**src/rtl/image_memory_arbiter.sv**
```systemverilog
// Frame-buffer arbiter: one synchronous-read RAM shared by VGA scan-out, a host
// pixel-write port and a fill engine. Display has top priority, then fill, then host.
module image_memory_arbiter #(
    parameter int unsigned H_IMAGE = 240,
    parameter int unsigned V_IMAGE = 320,
    parameter int unsigned PIXEL_W = 3,
    localparam int unsigned ADDR_W = $clog2(H_IMAGE * V_IMAGE)
) (
    input  logic               clock,
    input  logic               reset_n,
    input  logic [10:0]        pixel_x,
    input  logic [10:0]        pixel_y,
    input  logic               video_on,
    input  logic               wr_valid,
    output logic               wr_ready,
    input  logic [ADDR_W-1:0]  wr_addr,
    input  logic [PIXEL_W-1:0] wr_data,
    input  logic               fill_start,
    input  logic [PIXEL_W-1:0] fill_color,
    output logic               fill_busy,
    output logic               fill_done,
    output logic [ADDR_W-1:0]  mem_addr,
    output logic               mem_we,
    output logic [PIXEL_W-1:0] mem_wdata,
    input  logic [PIXEL_W-1:0] mem_rdata,
    output logic               color_r,
    output logic               color_g,
    output logic               color_b
);

    localparam int unsigned      NumPix   = H_IMAGE * V_IMAGE;
    localparam logic [10:0]      HLim     = 11'(H_IMAGE);
    localparam logic [10:0]      VLim     = 11'(V_IMAGE);
    localparam logic [ADDR_W:0]  NumPixW  = (ADDR_W + 1)'(NumPix);
    localparam logic [ADDR_W-1:0] LastAddr = ADDR_W'(NumPix - 1);

    typedef enum logic [1:0] {StIdle, StFill, StDone} state_e;

    state_e              state_q, state_d;
    logic                disp;
    logic                fill_accept;
    logic [ADDR_W-1:0]   rd_cnt_q, rd_cnt_d;
    logic [ADDR_W-1:0]   fill_addr_q, fill_addr_d;
    logic [PIXEL_W-1:0]  fill_color_q, fill_color_d;
    logic [ADDR_W-1:0]   mem_addr_q, mem_addr_d;
    logic                mem_we_q, mem_we_d;
    logic [PIXEL_W-1:0]  mem_wdata_q, mem_wdata_d;
    logic [1:0]          disp_q;
    logic [PIXEL_W-1:0]  color_q, color_d;

    assign disp        = video_on && (pixel_x < HLim) && (pixel_y < VLim);
    assign fill_accept = (state_q == StIdle) && fill_start;

    // State register
    always_ff @(posedge clock or negedge reset_n) begin
        if (!reset_n) begin
            state_q <= StIdle;
        end else begin
            state_q <= state_d;
        end
    end

    // Next-state logic; disp cycles stall the fill
    always_comb begin
        state_d = state_q;
        unique case (state_q)
            StIdle:  if (fill_start) state_d = StFill;
            StFill:  if (!disp && (fill_addr_q == LastAddr)) state_d = StDone;
            StDone:  state_d = StIdle;
            default: state_d = StIdle;
        endcase
    end

    // FSM outputs
    always_comb begin
        wr_ready  = 1'b0;
        fill_busy = 1'b0;
        fill_done = 1'b0;
        unique case (state_q)
            StIdle:  wr_ready  = !disp;
            StFill:  fill_busy = 1'b1;
            StDone:  fill_done = 1'b1;
            default: ;
        endcase
    end

    // RAM port mux; an idle cycle keeps the last address and data
    always_comb begin
        mem_addr_d  = mem_addr_q;
        mem_we_d    = 1'b0;
        mem_wdata_d = mem_wdata_q;
        if (disp) begin
            mem_addr_d = rd_cnt_q;
        end else if (state_q == StFill) begin
            mem_addr_d  = fill_addr_q;
            mem_we_d    = 1'b1;
            mem_wdata_d = fill_color_q;
        end else if (wr_valid && wr_ready) begin
            mem_addr_d  = wr_addr;
            mem_wdata_d = wr_data;
            mem_we_d    = ({1'b0, wr_addr} < NumPixW);
        end
    end

    // Counters and colour stage
    always_comb begin
        rd_cnt_d = rd_cnt_q;
        if (pixel_y >= VLim) begin
            rd_cnt_d = '0;
        end else if (disp) begin
            rd_cnt_d = (rd_cnt_q == LastAddr) ? '0 : rd_cnt_q + ADDR_W'(1);
        end

        fill_addr_d  = fill_addr_q;
        fill_color_d = fill_color_q;
        if (fill_accept) begin
            fill_addr_d  = '0;
            fill_color_d = fill_color;
        end else if ((state_q == StFill) && !disp) begin
            fill_addr_d = (fill_addr_q == LastAddr) ? '0 : fill_addr_q + ADDR_W'(1);
        end

        color_d = disp_q[1] ? mem_rdata : '0;
    end

    always_ff @(posedge clock or negedge reset_n) begin
        if (!reset_n) begin
            rd_cnt_q     <= '0;
            fill_addr_q  <= '0;
            fill_color_q <= '0;
            mem_addr_q   <= '0;
            mem_we_q     <= 1'b0;
            mem_wdata_q  <= '0;
            disp_q       <= '0;
            color_q      <= '0;
        end else begin
            rd_cnt_q     <= rd_cnt_d;
            fill_addr_q  <= fill_addr_d;
            fill_color_q <= fill_color_d;
            mem_addr_q   <= mem_addr_d;
            mem_we_q     <= mem_we_d;
            mem_wdata_q  <= mem_wdata_d;
            disp_q       <= {disp_q[0], disp};
            color_q      <= color_d;
        end
    end

    assign mem_addr  = mem_addr_q;
    assign mem_we    = mem_we_q;
    assign mem_wdata = mem_wdata_q;
    assign color_r   = color_q[2];
    assign color_g   = color_q[1];
    assign color_b   = color_q[0];

endmodule

```
**config.mk**
```make
export PLATFORM = ihp-sg13g2
export DESIGN_NAME = image_memory_arbiter
export DESIGN_NICKNAME = d
export VERILOG_FILES = /design/src/rtl/image_memory_arbiter.sv
export SDC_FILE = /design/constraint.sdc
export NUM_CORES = 1
export LEC_CHECK = 0
export BUFFER_PORTS_ARGS = -buffer_cell sg13g2_buf_2
export CAP_MARGIN = 20
export CORE_UTILIZATION = 40
export CTS_CLUSTER_SIZE = 7
export DETAILED_ROUTE_END_ITERATION = 8
export PLACE_DENSITY_LB_ADDON = 0.12
export SLEW_MARGIN = 20
export SYNTH_ARGS = -nofsm -noshare
export SYNTH_HDL_FRONTEND = slang
export SYNTH_SLANG_ARGS = --single-unit
export TNS_END_PERCENT = 1
```
**constraint.sdc**
```tcl
create_clock -name clock -period 2.3 [get_ports clock]
set_input_delay 0.345 -clock clock [delete_from_list [all_inputs] [get_ports clock]]
set_output_delay 0.345 -clock clock [all_outputs]
set_load 0.01 [all_outputs]
```
Yosys cells after proc, flatten, opt, wreduce, memory -nomap -nowiden
Index checks and enable logic that the tools add are counted.

word-level totals
  output and inout bits = 27
  input bits = 53
  logic and storage cells = 57
  flip-flop bits (word level) = 65

operators by class
  add/subtract/negate cells = 2
  mux-type cells = 21
  bitwise logic cells = 1
  equal/unequal tests = 6
  magnitude comparators = 4
  reduce and logical (&&, ||, !) cells = 14

operators by type and width
  operator                                                                       number
  17-bit 2-to-1 mux                                                              9
  17-bit by 1-bit adder with 17-bit output, second input constant                2
  17-bit == test, second input constant                                          2
  17-bit less-than comparator, second input constant                             1
  11-bit by 9-bit >= comparator with 1-bit output, second input constant         1
  11-bit by 8-bit less-than comparator with 1-bit output, second input constant  1
  11-bit by 9-bit less-than comparator with 1-bit output, second input constant  1
  3-bit 2-to-1 mux                                                               3
  1-bit logical AND                                                              6
  1-bit 2-to-1 mux                                                               6
  2-bit nonzero test                                                             3
  2-bit 2-to-1 mux                                                               2
  2-bit != test, second input constant                                           2
  2-bit case mux with 2 select lines                                             1
  2-bit AND reduction                                                            2
  3-bit nonzero test                                                             1
  2-bit by 1-bit == test with 1-bit output, second input constant                1
  2-bit == test, second input constant                                           1
  2-bit logical NOT                                                              1
  1-bit logical NOT                                                              1
  1-bit NOT                                                                      1

Depth between registers and ports, before layout
Gate-level depths: netlist of the first run.

  depth after elaboration = 9
  gate-level depth with buffers = 7
  mapped depth without buffers = 6

Least setup slack after synthesis of the first run
No wires, ideal clock.

  path type = input to output
  start point = input port video_on
  end point = output port wr_ready
  cell stages on the path = 7
  buffers on the path = 3
  slack = 0.843 ns
  data arrival time = 1.112 ns
  data required time = 1.955 ns
  path through = nor2b_1 > nand3_1 > buf_1 > nor2_1 > buf_2 > buf_2 > nor2b_1

between the ends
  cells in the longest elaborated chain, start to end = 4

ends and longest elaborated chain
  element                          line  text
  from (decl)                      13    input logic video_on,
  1-bit logical AND (2 in series)  51    assign disp = video_on && (pixel_x < HLim) && (pixel_y < VLim);
  via disp                         40    logic disp;
  1-bit logical NOT                80    StIdle: wr_ready = !disp;
  1-bit 2-to-1 mux                 79    unique case (state_q)
  to (decl)                        15    output logic wr_ready,

The timed path passes the listed nets, and every way through them passes these cells.

Worst setup path in the final report of the first run
  start point = register state_q[0]
  end point = output port fill_busy

between the ends
  cells in the longest elaborated chain, start to end = 2

ends and longest elaborated chain
  element                                   line  text
  from (decl)                               39    state_e state_q, state_d;
  from (signal assigned)                    57    state_q <= StIdle;
  from (signal assigned)                    59    state_q <= state_d;
  2-bit by 1-bit == test with 1-bit output  79
  1-bit 2-to-1 mux                          79
  to (decl)                                 20    output logic fill_busy,

Every way passes these cells.

==> impl_metrics.py, run 1 <==
metrics = {
    "clock_network": {
        "numCtsBuffers": 17,
        "htreeDepth": 4,
        "cts_resized": 0,
        "cts_buffer_depth": 2,
        "insertion_delay_ns": 0.33,
        "hold_buffers": 0,
        "cts-root-buf": "buf_4",
        "clkTransAtPathRegs_ns": 0.03,
        "cts_num_sinks": 65,
        "post-cts-setup-buffers": 0,
        "cts_tree": "done",
    },
    "cells_and_area": {
        "drive_above_1_share_pct": 17.0,
        "diodes": 0,
        "nFillCells": 950,
        "fin_nets": 545,
        "area_growth_pct": 18.6,
        "final_core_util_pct": 49.1,
        "instances_no_fill": 505,
    },
    "place": {
        "place_congestion": 0.561,
        "dp_hpwl_um": 9990,
        "placed_cells": 473,
        "portBuffers": 69,
    },
    "logic_synthesis": {
        "ys_ff_latch": 65,
        "synth_cell_type_count": 25,
        "syn_area_per_cell_um2": 15.9,
        "synth_area_leaders": "dfrbpq_1, nand2_1, a21oi_1",
        "yosysWarnings": 1,
        "yosys.cell_count.top_type": "nand2_1",
        "syn_nets": 446,
        "synthTopCellsByCount": "nand2_1, dfrbpq_1, a21oi_1",
        "yosysTopAreaCell": "dfrbpq_1",
        "yosysSeqAreaShare_pct": 51.1,
        "syn_area_mm2": 0.00623,
        "synthCells": 393,
        "synthFlopType": "dfrbpq_1",
        "synth.top_cell.area_share_pct": 51.1,
    },
    "pwr": {
        "vdd_ir_drop_max_uv": 5790,
        "cellPowerDensity_mw_per_mm2": 408,
        "p_leak_nw": 500,
    },
    "sta": {
        "grt_setup_unrepaired": "false",
        "fin_crit_sh_pct": 74.4,
        "fanout_violations": 1,
        "period_minus_slack_ns": 1.71,
        "fmaxAchievable_mhz": 584,
        "finalSetupViolations": 0,
        "maxSlewHeadroom_pct": 84.7,
        "worst_pin_slew_ns": 0.384,
        "slew_violations": 0,
        "hold_viol": 0,
        "setup_tns_ns": 0,
        "skew_ns": 0.00305,
    },
    "setup_path": {
        "endpoint_kind": "primary output",
        "crit_required_ns": 1.96,
        "cp-start-kind": "flip-flop",
        "rrSetupSlack_ns": 0.84,
        "path_max_fanout": 8,
        "path_class": "flip-flop to primary output",
        "r2r-start": "rd_cnt_q[0]$_DFFE_PN0P_",
        "timing.rr.end": "rd_cnt_q[12]$_DFFE_PN0P_",
        "cp.arrival_ns": 1.37,
        "reg2reg_depth": 5,
    },
    "route": {
        "viasPerCell": 6.05,
        "drtAntennaViolNets": 0,
        "totalWireLength_um": 13100,
        "drt-pass1-iter-count": 4,
        "drt_iter0_drc": 158,
        "avgRoutedWirePerCell_um": 25.8,
        "vias": 3055,
        "post-route-drc-count": 0,
    },
    "floorplan": {
        "taps": 0,
        "design.die.area_mm2": 0.0255,
        "dieWidth_um": 160,
        "core_area_mm2": 0.0150,
        "start_util_pct": 41.4,
        "rows": 32,
        "io_pins": 80,
        "die_h_um": 160,
    },
    "global_route": {
        "grt_pass1_vias": 3279,
        "antenna_found_initial": 0,
        "grt_overflow_total": 0,
        "grt_max_degree": 17,
        "grt_pass1_wl_um": 21100,
        "grt_usage_pct": 7.21,
    },
    "min_path": {
        "hold_depth": 2,
        "worstHoldPathType": "input pin to flip-flop",
        "hold_path_end": "color_q[0]$_DFF_PN0_",
        "worstHoldStart": "mem_rdata[0]",
    },
    "status": {
        "violations": "fanout limit",
        "status": "complete, but fails checks",
    },
    "run": {
        "maxCapViolCount": 0,
    },
}
## cells by family after synthesis
family	count (synthesis)	synth area share, %
flip-flops	65	51.1
XOR/XNOR	16	3.73
buffers and inverters	31	3.70
AO/OA/AOI/OAI	84	12.2
multiplexers	13	3.78
AND/OR/NAND/NOR	184	25.5
## layout by cell type (no fill, tap or decap)
cell / synthesis / routed
a21oi_1: 47 / 47
and2_1: 11 / 11
and3_1: 2 / 2
and4_1: 2 / 2
buf_1: 18 / 33
buf_2: 3 / 69
buf_4: 0 / 1
buf_8: 1 / 16
dfrbpq_1: 65 / 65
inv_1: 9 / 24
mux2_1: 13 / 13
nand2_1: 66 / 66
nand2b_1: 10 / 10
nand3_1: 15 / 15
nand3b_1: 5 / 5
nand4_1: 14 / 14
nor2_1: 33 / 33
nor2b_1: 4 / 4
nor3_1: 7 / 7
nor4_1: 5 / 5
o21ai_1: 37 / 37
or2_1: 3 / 3
or3_1: 6 / 6
or4_1: 1 / 1
xnor2_1: 6 / 6
xor2_1: 10 / 10
## worst max-delay path by stage
| stage | from | endpoint | slack, ns | depth (start not counted) |
|---|---|---|---|---|
| 6_report | state_q[0]$_DFFE_PN0P_ | fill_busy | 0.59 | 4 |
| 4_1_cts | state_q[0]$_DFFE_PN0P_ | fill_busy | 0.56 | 4 |
| 2_1_floorplan | video_on | wr_ready | 0.84 | 7 |
| 5_1_grt | state_q[0]$_DFFE_PN0P_ | fill_busy | 0.44 | 4 |
| 3_3_place_gp | video_on | mem_addr[7]$_DFFE_PN0P_ | 0.71 | 9 |
| 3_5_place_dp | video_on | mem_addr[8]$_DFFE_PN0P_ | 0.69 | 9 |
## power breakdown
part	total, W	internal (W)	switching [W]
sequential	0.00179	0.00172	0.0000709
clock	0.000894	0.000543	0.000351
combinational	0.000336	0.000164	0.000172
total	0.00302	0.00242	0.000593
## cell type report
class | count | area, µm² | share of cell area [%]
multi-input combinational | 297 | 2820 | 38.1
clock inverter | 15 | 81.6 | 1.10
clock buffer | 17 | 392 | 5.30
inverter | 9 | 49.0 | 0.663
sequential | 65 | 3180 | 43.1
timing repair buffer | 102 | 865 | 11.7
## per-stage QoR
| step | worst slack, ns | hold slack [ns] | power (W) | instance area [µm²] |
|---|---|---|---|---|
| 4_1_cts | 0.561 | 0.148 | 0.00304 | 7390 |
| 5_1_grt | 0.439 | 0.123 | 0.00314 | 7390 |
| 6_report | 0.589 | 0.168 | 0.00302 | 7390 |
| 2_1_floorplan | 0.843 | 0.184 | 0.00198 | 6230 |
| 3_3_place_gp | 0.711 | 0.185 | 0.00214 | 6920 |
| 3_5_place_dp | 0.688 | 0.184 | 0.00214 | 6920 |
## routing by layer
metal / track usage, % / up-vias / wire [µm]
Metal1: - / 1617 / -
Metal2: 17.0 / 1390 / 6500
Metal3: 12.4 / 46 / 6350
Metal4: 0 / 2 / 195
Metal5: 0 / - / 4
## registers in the layout, summed over array words and instances (netlist names)
register / flops
state_q: 2
mem_addr: 17
mem_we: 1
fill_color_q: 3
mem_wdata: 3
color_q: 3
fill_addr_q: 17
disp_q: 2
rd_cnt_q: 17
## worst max-delay path: stages, from the launching register on
cell and delay [ns]:
dfrbpq_1 0.23, nand2b_1 0.23, inv_1 0.21, buf_1 0.23
buf_2 0.14
No activity file was read; power rests on OpenSTA's default activity.
==> run 2: changes to the inputs <==
Settings changed: ABC_AREA set to 1.
Clock period 2.3 ns to 1.5 ns, I/O delays scaled along.
==> run 2 against run 1 <==
  * Worst hold slack got worse by 0.13 ns
  * Non-clock buffer count is 29 higher
  * Combinational power is 86% higher
  * Synthesized area fell by 3.3%
  * Clock-buffer cell count unchanged
  * The flow still finishes with violations (fanout limit)
  * Critical path type is now flip-flop to flip-flop
==> impl_metrics.py, run 2 <==
metrics = {
    "floorplan": {
        "die_h_um": 158,
        "core_area_mm2": 0.0148,
        "rows": 32,
        "start_util_pct": 40.7,
        "design.die.area_mm2": 0.0249,
        "dieWidth_um": 158,
        "io_pins": 80,
        "taps": 0,
    },
    "place": {
        "place_ws_ns": -0.0277,
        "portBuffers": 69,
        "dp_hpwl_um": 9820,
        "place_congestion": 0.540,
        "dpl-instance-area_mm2": 0.00697,
    },
    "global_route": {
        "grt.busiest_layer": "Metal2",
        "metal2_usage_pct": 16.5,
        "grt_overflow_total": 0,
        "metal4_usage_pct": 0,
        "grt_pass1_vias": 3202,
        "grt_max_degree": 17,
        "grt_pass1_wl_um": 19600,
        "metal3_usage_pct": 11.9,
        "grt_usage_pct": 6.99,
        "antenna_found_initial": 0,
    },
    "sta": {
        "period_minus_slack_ns": 1.46,
        "slew_violations": 0,
        "fanout_violations": 1,
        "skew_ns": 0.00369,
        "fmaxAchievable_mhz": 686,
        "timing.final.ws_setup_ns": 0.0428,
        "setup_tns_ns": 0,
        "finalSetupViolations": 0,
        "grt_setup_unrepaired": "true",
        "hold_viol": 0,
        "fin_crit_sh_pct": 97.1,
        "worst_pin_slew_ns": 0.237,
        "maxSlewHeadroom_pct": 90.5,
    },
    "route": {
        "drt_iter0_drc": 97,
        "viasPerCell": 5.59,
        "avgRoutedWirePerCell_um": 22.9,
        "totalWireLength_um": 12500,
        "drt-pass1-iter-count": 4,
        "vias": 3044,
        "drtAntennaViolNets": 0,
        "post-route-drc-count": 0,
    },
    "logic_synthesis": {
        "yosys.cell_count.top_type": "nand2_1",
        "yosysSeqAreaShare_pct": 52.9,
        "synth_compound_area_share_pct": 6.81,
        "synth_xor_area_share_pct": 0.482,
        "syn_area_per_cell_um2": 15.4,
        "synthTopCellsByCount": "nand2_1, dfrbpq_1, inv_1",
        "yosysTopAreaCell": "dfrbpq_1",
        "synthCells": 392,
        "synth.top_cell.area_share_pct": 52.9,
        "synth_cell_type_count": 25,
        "synth_comb_area_leader": "simple AND/OR/NAND/NOR gates",
        "syn_area_mm2": 0.00602,
        "yosysWarnings": 1,
        "synthMuxAreaShare_pct": 5.72,
        "synthFlopType": "dfrbpq_1",
        "syn_nets": 445,
        "synth_simple_gate_area_share_pct": 28.2,
        "synth_area_leaders": "dfrbpq_1, nand2_1, mux2_1",
        "ys_ff_latch": 65,
    },
    "cells_and_area": {
        "drive_above_1_share_pct": 21.7,
        "mostFrequentLayoutCells": "nand2_1, buf_2, dfrbpq_1, inv_1, buf_1",
        "layout_commonest_cell": "nand2_1",
        "nFillCells": 906,
        "design_area_mm2": 0.00758,
        "seqCellArea_mm2": 0.00319,
        "fin_nets": 585,
        "multi_input_area_mm2": 0.00252,
        "area_growth_pct": 25.8,
        "diodes": 0,
        "final_core_util_pct": 51.2,
    },
    "setup_path": {
        "timing.rr.end": "fill_addr_q[5]$_DFFE_PN0P_",
        "crit_chain": "nand2_2, inv_2, nand3_1, nor2b_1, buf_1, buf_1, buf_1, buf_1, buf_1, buf_1, buf_1, buf_1, buf_1, nor2b_2, nor2_1, nor3_1",
        "cp.arrival_ns": 1.66,
        "reg2reg_depth": 16,
        "startpoint": "fill_addr_q[1]$_DFFE_PN0P_",
        "path_max_fanout": 2,
        "setup.worst_path.end": "fill_addr_q[5]$_DFFE_PN0P_",
        "path_class": "flip-flop to flip-flop",
        "crit_family": "buffers and inverters",
        "max_stage_delay_ns": 0.19,
        "crit_top_cell": "buf_1",
        "cp-start-kind": "flip-flop",
        "path_buf_inv": 10,
        "endpoint_kind": "flip-flop",
        "crit_required_ns": 1.70,
        "cp_slowest_cell": "dfrbpq_2",
        "r2r-start": "fill_addr_q[1]$_DFFE_PN0P_",
        "path_depth": 16,
        "rrSetupSlack_ns": 0.04,
    },
    "pwr": {
        "vdd_ir_drop_max_uv": 9700,
        "cellPowerDensity_mw_per_mm2": 631,
        "p_leak_nw": 483,
    },
    "status": {
        "violations": "fanout limit",
        "status": "complete, but fails checks",
    },
    "clock_network": {
        "insertion_delay_ns": 0.34,
        "cts-root-buf": "buf_4",
        "hold_buffers": 0,
        "cts_num_sinks": 65,
        "cts_buffer_depth": 2,
        "clkTransAtPathRegs_ns": 0.03,
        "numCtsBuffers": 17,
        "htreeDepth": 4,
        "cts_tree": "done",
    },
    "run": {
        "maxCapViolCount": 0,
    },
    "min_path": {
        "worstHoldPathType": "input pin to flip-flop",
    },
}
## run 2: cell types whose count changed in the layout (fill, tap and decap cells not counted), moves of 7 or more
| cell | before | now |
|---|---|---|
| a21oi_1 | 47 | 11 |
| and2_1 | 11 | 3 |
| buf_1 | 33 | 49 |
| buf_2 | 69 | 78 |
| inv_1 | 24 | 60 |
| nand2_1 | 66 | 85 |
| nand2b_1 | 10 | 3 |
| nand3_1 | 15 | 36 |
| nand4_1 | 14 | 6 |
| nor3_1 | 7 | 14 |
| xor2_1 | 10 | 0 |
## run 2: what timing repair did
item | CTS | global route
resized for setup | 0 | 11
setup buffers | 0 | 14
setup endpoints to repair | 0 | 12
## run 2: how the worst min path moves through the flow
| stage | depth (start not counted) | slack [ns] | from | end |
|---|---|---|---|---|
| final | 3 | 0.03 | mem_rdata[1] | color_q[1]$_DFF_PN0_ |
| after global routing | 3 | 0.004 | mem_rdata[1] | color_q[1]$_DFF_PN0_ |
| after CTS | 3 | 0.02 | mem_rdata[1] | color_q[1]$_DFF_PN0_ |
| after detailed placement | 0 | 0.19 | disp_q[0]$_DFF_PN0_ | disp_q[1]$_DFF_PN0_ |
| after global placement | 0 | 0.19 | disp_q[0]$_DFF_PN0_ | disp_q[1]$_DFF_PN0_ |
| after floorplan | 0 | 0.18 | disp_q[0]$_DFF_PN0_ | disp_q[1]$_DFF_PN0_ |
## run 2: area by class of cell
| cell class | count | share of cell area, % |
|---|---|---|
| clock buffer | 17 | 5.17 |
| clock inverter | 15 | 1.08 |
| inverter | 47 | 3.42 |
| multi-input combinational | 270 | 33.2 |
| sequential | 65 | 42.1 |
| timing repair buffer | 131 | 15.0 |
## run 2: layer usage
| metal | wire, µm | part of all wire, % |
|---|---|---|
| Metal5 | 0 | 0 |
| Metal4 | 72 | 0.58 |
| Metal3 | 5750 | 46 |
| Metal2 | 6670 | 53 |
## run 2: cells by family (layout without fill, tap and decap cells)
group                  count (synthesis)  in the layout
AND/OR/NAND/NOR                      205            205
flip-flops                            65             65
buffers and inverters                 57            210
AO/OA/AOI/OAI                         44             44
multiplexers                          19             19
XOR/XNOR                               2              2
## run 2: report_power, final
group | switching [W] | internal [W]
Clock | 0.000529 | 0.000833
Combinational | 0.000303 | 0.000320
Sequential | 0.0000987 | 0.00270
Total | 0.000931 | 0.00385
## run 2: stage by stage
stage          instances  power (W)  hold WS [ns]
6_report             545    0.00478        0.0342
5_1_grt              545    0.00498       0.00381
4_1_cts              532    0.00478        0.0182
3_5_place_dp         500    0.00342         0.186
3_3_place_gp         500    0.00341         0.188
2_1_floorplan        392    0.00311         0.184
## run 2: worst register-to-register path, stage by stage, from the launching register on
cell      delay, ns
dfrbpq_2       0.19
nand2_2        0.05
inv_2          0.03
nand3_1        0.09
nor2b_1        0.11
buf_1          0.10
buf_1          0.06
buf_1          0.06
buf_1          0.07
buf_1          0.07
buf_1          0.07
buf_1          0.06
buf_1          0.06
buf_1          0.06
nor2b_2        0.10
nor2_1         0.04
nor3_1         0.09
==> run 3: changes to the inputs <==
Settings changed: REMOVE_ABC_BUFFERS set to 1.
==> run 3 against run 2 <==
  * The run still ends with fanout limit unresolved
  * Non-clock buffer count shrank 14
  * Total power shrank 1.1%
  * Routed wire length shrank 6.5%
  * Fmax grew 2.7%
  * Highest routed layer unchanged
==> impl_metrics.py, run 3 (synthesized netlist as in run 2, its figures left out) <==
metrics = {
    "cells_and_area": {
        "multi_input_area_mm2": 0.00252,
        "nFillCells": 917,
        "instances_no_fill": 531,
        "seqCellArea_mm2": 0.00319,
        "diodes": 0,
        "design_area_mm2": 0.00749,
        "mostFrequentLayoutCells": "nand2_1, buf_2, dfrbpq_1, inv_1, nand3_1",
        "area_growth_pct": 24.3,
        "drive_above_1_share_pct": 22.4,
        "fin_nets": 571,
        "layout_commonest_cell": "nand2_1",
        "final_core_util_pct": 50.6,
    },
    "floorplan": {
        "dieWidth_um": 158,
        "rows": 32,
        "design.die.area_mm2": 0.0249,
        "start_util_pct": 40.7,
        "io_pins": 80,
        "core_area_mm2": 0.0148,
        "die_h_um": 158,
        "taps": 0,
    },
    "setup_path": {
        "startpoint": "rd_cnt_q[0]$_DFFE_PN0P_",
        "rrSetupSlack_ns": 0.08,
        "path_class": "flip-flop to flip-flop",
        "crit_required_ns": 1.69,
        "cp-start-kind": "flip-flop",
        "cp.arrival_ns": 1.61,
        "r2r-start": "rd_cnt_q[0]$_DFFE_PN0P_",
        "timing.rr.end": "rd_cnt_q[14]$_DFFE_PN0P_",
        "reg2reg_depth": 10,
        "endpoint_kind": "flip-flop",
        "path_max_fanout": 4,
    },
    "clock_network": {
        "cts-root-buf": "buf_4",
        "cts_tree": "done",
        "cts_num_sinks": 65,
        "insertion_delay_ns": 0.33,
        "numCtsBuffers": 17,
        "clkTransAtPathRegs_ns": 0.03,
        "htreeDepth": 4,
        "cts_buffer_depth": 2,
    },
    "sta": {
        "skew_ns": 0.00676,
        "grt_setup_unrepaired": "true",
        "fin_crit_sh_pct": 94.6,
        "worst_pin_slew_ns": 0.228,
        "period_minus_slack_ns": 1.42,
        "setup_tns_ns": 0,
        "finalSetupViolations": 0,
        "slew_violations": 0,
        "maxSlewHeadroom_pct": 90.9,
        "fmaxAchievable_mhz": 705,
        "fanout_violations": 1,
        "hold_ws_ns": 0.0330,
        "hold_viol": 0,
    },
    "status": {
        "status": "complete, but fails checks",
        "violations": "fanout limit",
    },
    "min_path": {
        "worstHoldPathType": "input pin to flip-flop",
        "hold_path_end": "color_q[1]$_DFF_PN0_",
        "hold_depth": 3,
        "worstHoldStart": "mem_rdata[1]",
    },
    "pwr": {
        "sequentialPowerShare_pct": 59.0,
        "netSwitchingPower_w": 0.000893,
        "clkPwrFrac_pct": 28.6,
        "cellPowerDensity_mw_per_mm2": 631,
        "p_comb_share_pct": 12.4,
        "p_leak_nw": 487,
        "vdd_ir_drop_max_uv": 9130,
        "swShare_pct": 18.9,
        "p_int_w": 0.00383,
    },
    "route": {
        "post-route-drc-count": 0,
        "viasPerCell": 5.54,
        "drt-pass1-iter-count": 4,
        "vias": 2943,
        "drt_iter0_drc": 150,
        "avgRoutedWirePerCell_um": 22.0,
        "totalWireLength_um": 11700,
        "drtAntennaViolNets": 0,
    },
    "global_route": {
        "grt_overflow_total": 0,
        "grt_usage_pct": 6.74,
        "grt_pass1_wl_um": 18700,
        "grt_pass1_vias": 3062,
        "antenna_found_initial": 0,
        "grt_max_degree": 17,
    },
    "place": {
        "placed_cells": 494,
        "portBuffers": 69,
        "dpl-instance-area_mm2": 0.00693,
        "place_congestion": 0.557,
        "dp_hpwl_um": 9180,
    },
    "run": {
        "maxCapViolCount": 0,
    },
}
==> run 3: area by class of cell <==
type / count / share of cell area (%)
Clock buffer: 17 / 5.23
Multi-Input combinational cell: 270 / 33.6
Inverter: 47 / 3.49
Clock inverter: 15 / 1.09
Timing Repair Buffer: 117 / 14.0
Sequential cell: 65 / 42.6
==> run 3: power groups by stage <==
| stage | clock network [W] | logic [W] | registers [W] |
|---|---|---|---|
| after floorplan | 0 | 0.000284 | 0.00282 |
| after global placement | 0 | 0.000580 | 0.00280 |
| after detailed placement | 0 | 0.000588 | 0.00281 |
| after CTS | 0.00138 | 0.000592 | 0.00279 |
| after global routing | 0.00147 | 0.000668 | 0.00281 |
| final | 0.00135 | 0.000588 | 0.00279 |
==> run 3: worst max-delay path by stage <==
stage,slack [ns],cells past startpoint,endpoint
4_1_cts,0.02,9,rd_cnt_q[14]$_DFFE_PN0P_
3_5_place_dp,-0.03,11,mem_addr[10]$_DFFE_PN0P_
5_1_grt,-0.04,11,rd_cnt_q[15]$_DFFE_PN0P_
3_3_place_gp,0.01,11,mem_addr[10]$_DFFE_PN0P_
6_report,0.08,10,rd_cnt_q[14]$_DFFE_PN0P_
2_1_floorplan,-0.44,8,mem_addr[10]$_DFFE_PN0P_
==> run 3: what timing repair did <==
item / in CTS / in global routing
hold endpoints to repair: 0 / 1
setup buffers: 0 / 4
setup endpoints to repair: 1 / 15
pin swaps: 0 / 3
cloned: 0 / 0
hold buffers: 0 / 1
resized for setup: 1 / 11
==> run 3: worst max-delay path, cell delays in order, from the launching register on <==
cell      delay [ns]
dfrbpq_2        0.20
nand2_2         0.08
nor3_2          0.11
nand4_1         0.12
buf_2           0.11
nor3_2          0.09
nand4_1         0.16
buf_1           0.13
o21ai_1         0.10
nand3_1         0.10
o21ai_1         0.06
==> run 3: per-layer routing <==
metal | track usage, % | wire length, µm | vias up
Metal5 | 0 | 0 | -
Metal4 | 0 | 141 | 0
Metal3 | 11.4 | 5520 | 35
Metal1 | - | - | 1609
Metal2 | 16.0 | 6020 | 1299
==> run 3: metrics by stage <==
| step | total power [W] | setup slack, ns |
|---|---|---|
| after floorplan | 0.00310 | -0.439 |
| after global placement | 0.00338 | 0.00983 |
| after detailed placement | 0.00340 | -0.0262 |
| after CTS | 0.00476 | 0.0174 |
| after global routing | 0.00495 | -0.0386 |
| final | 0.00473 | 0.0813 |
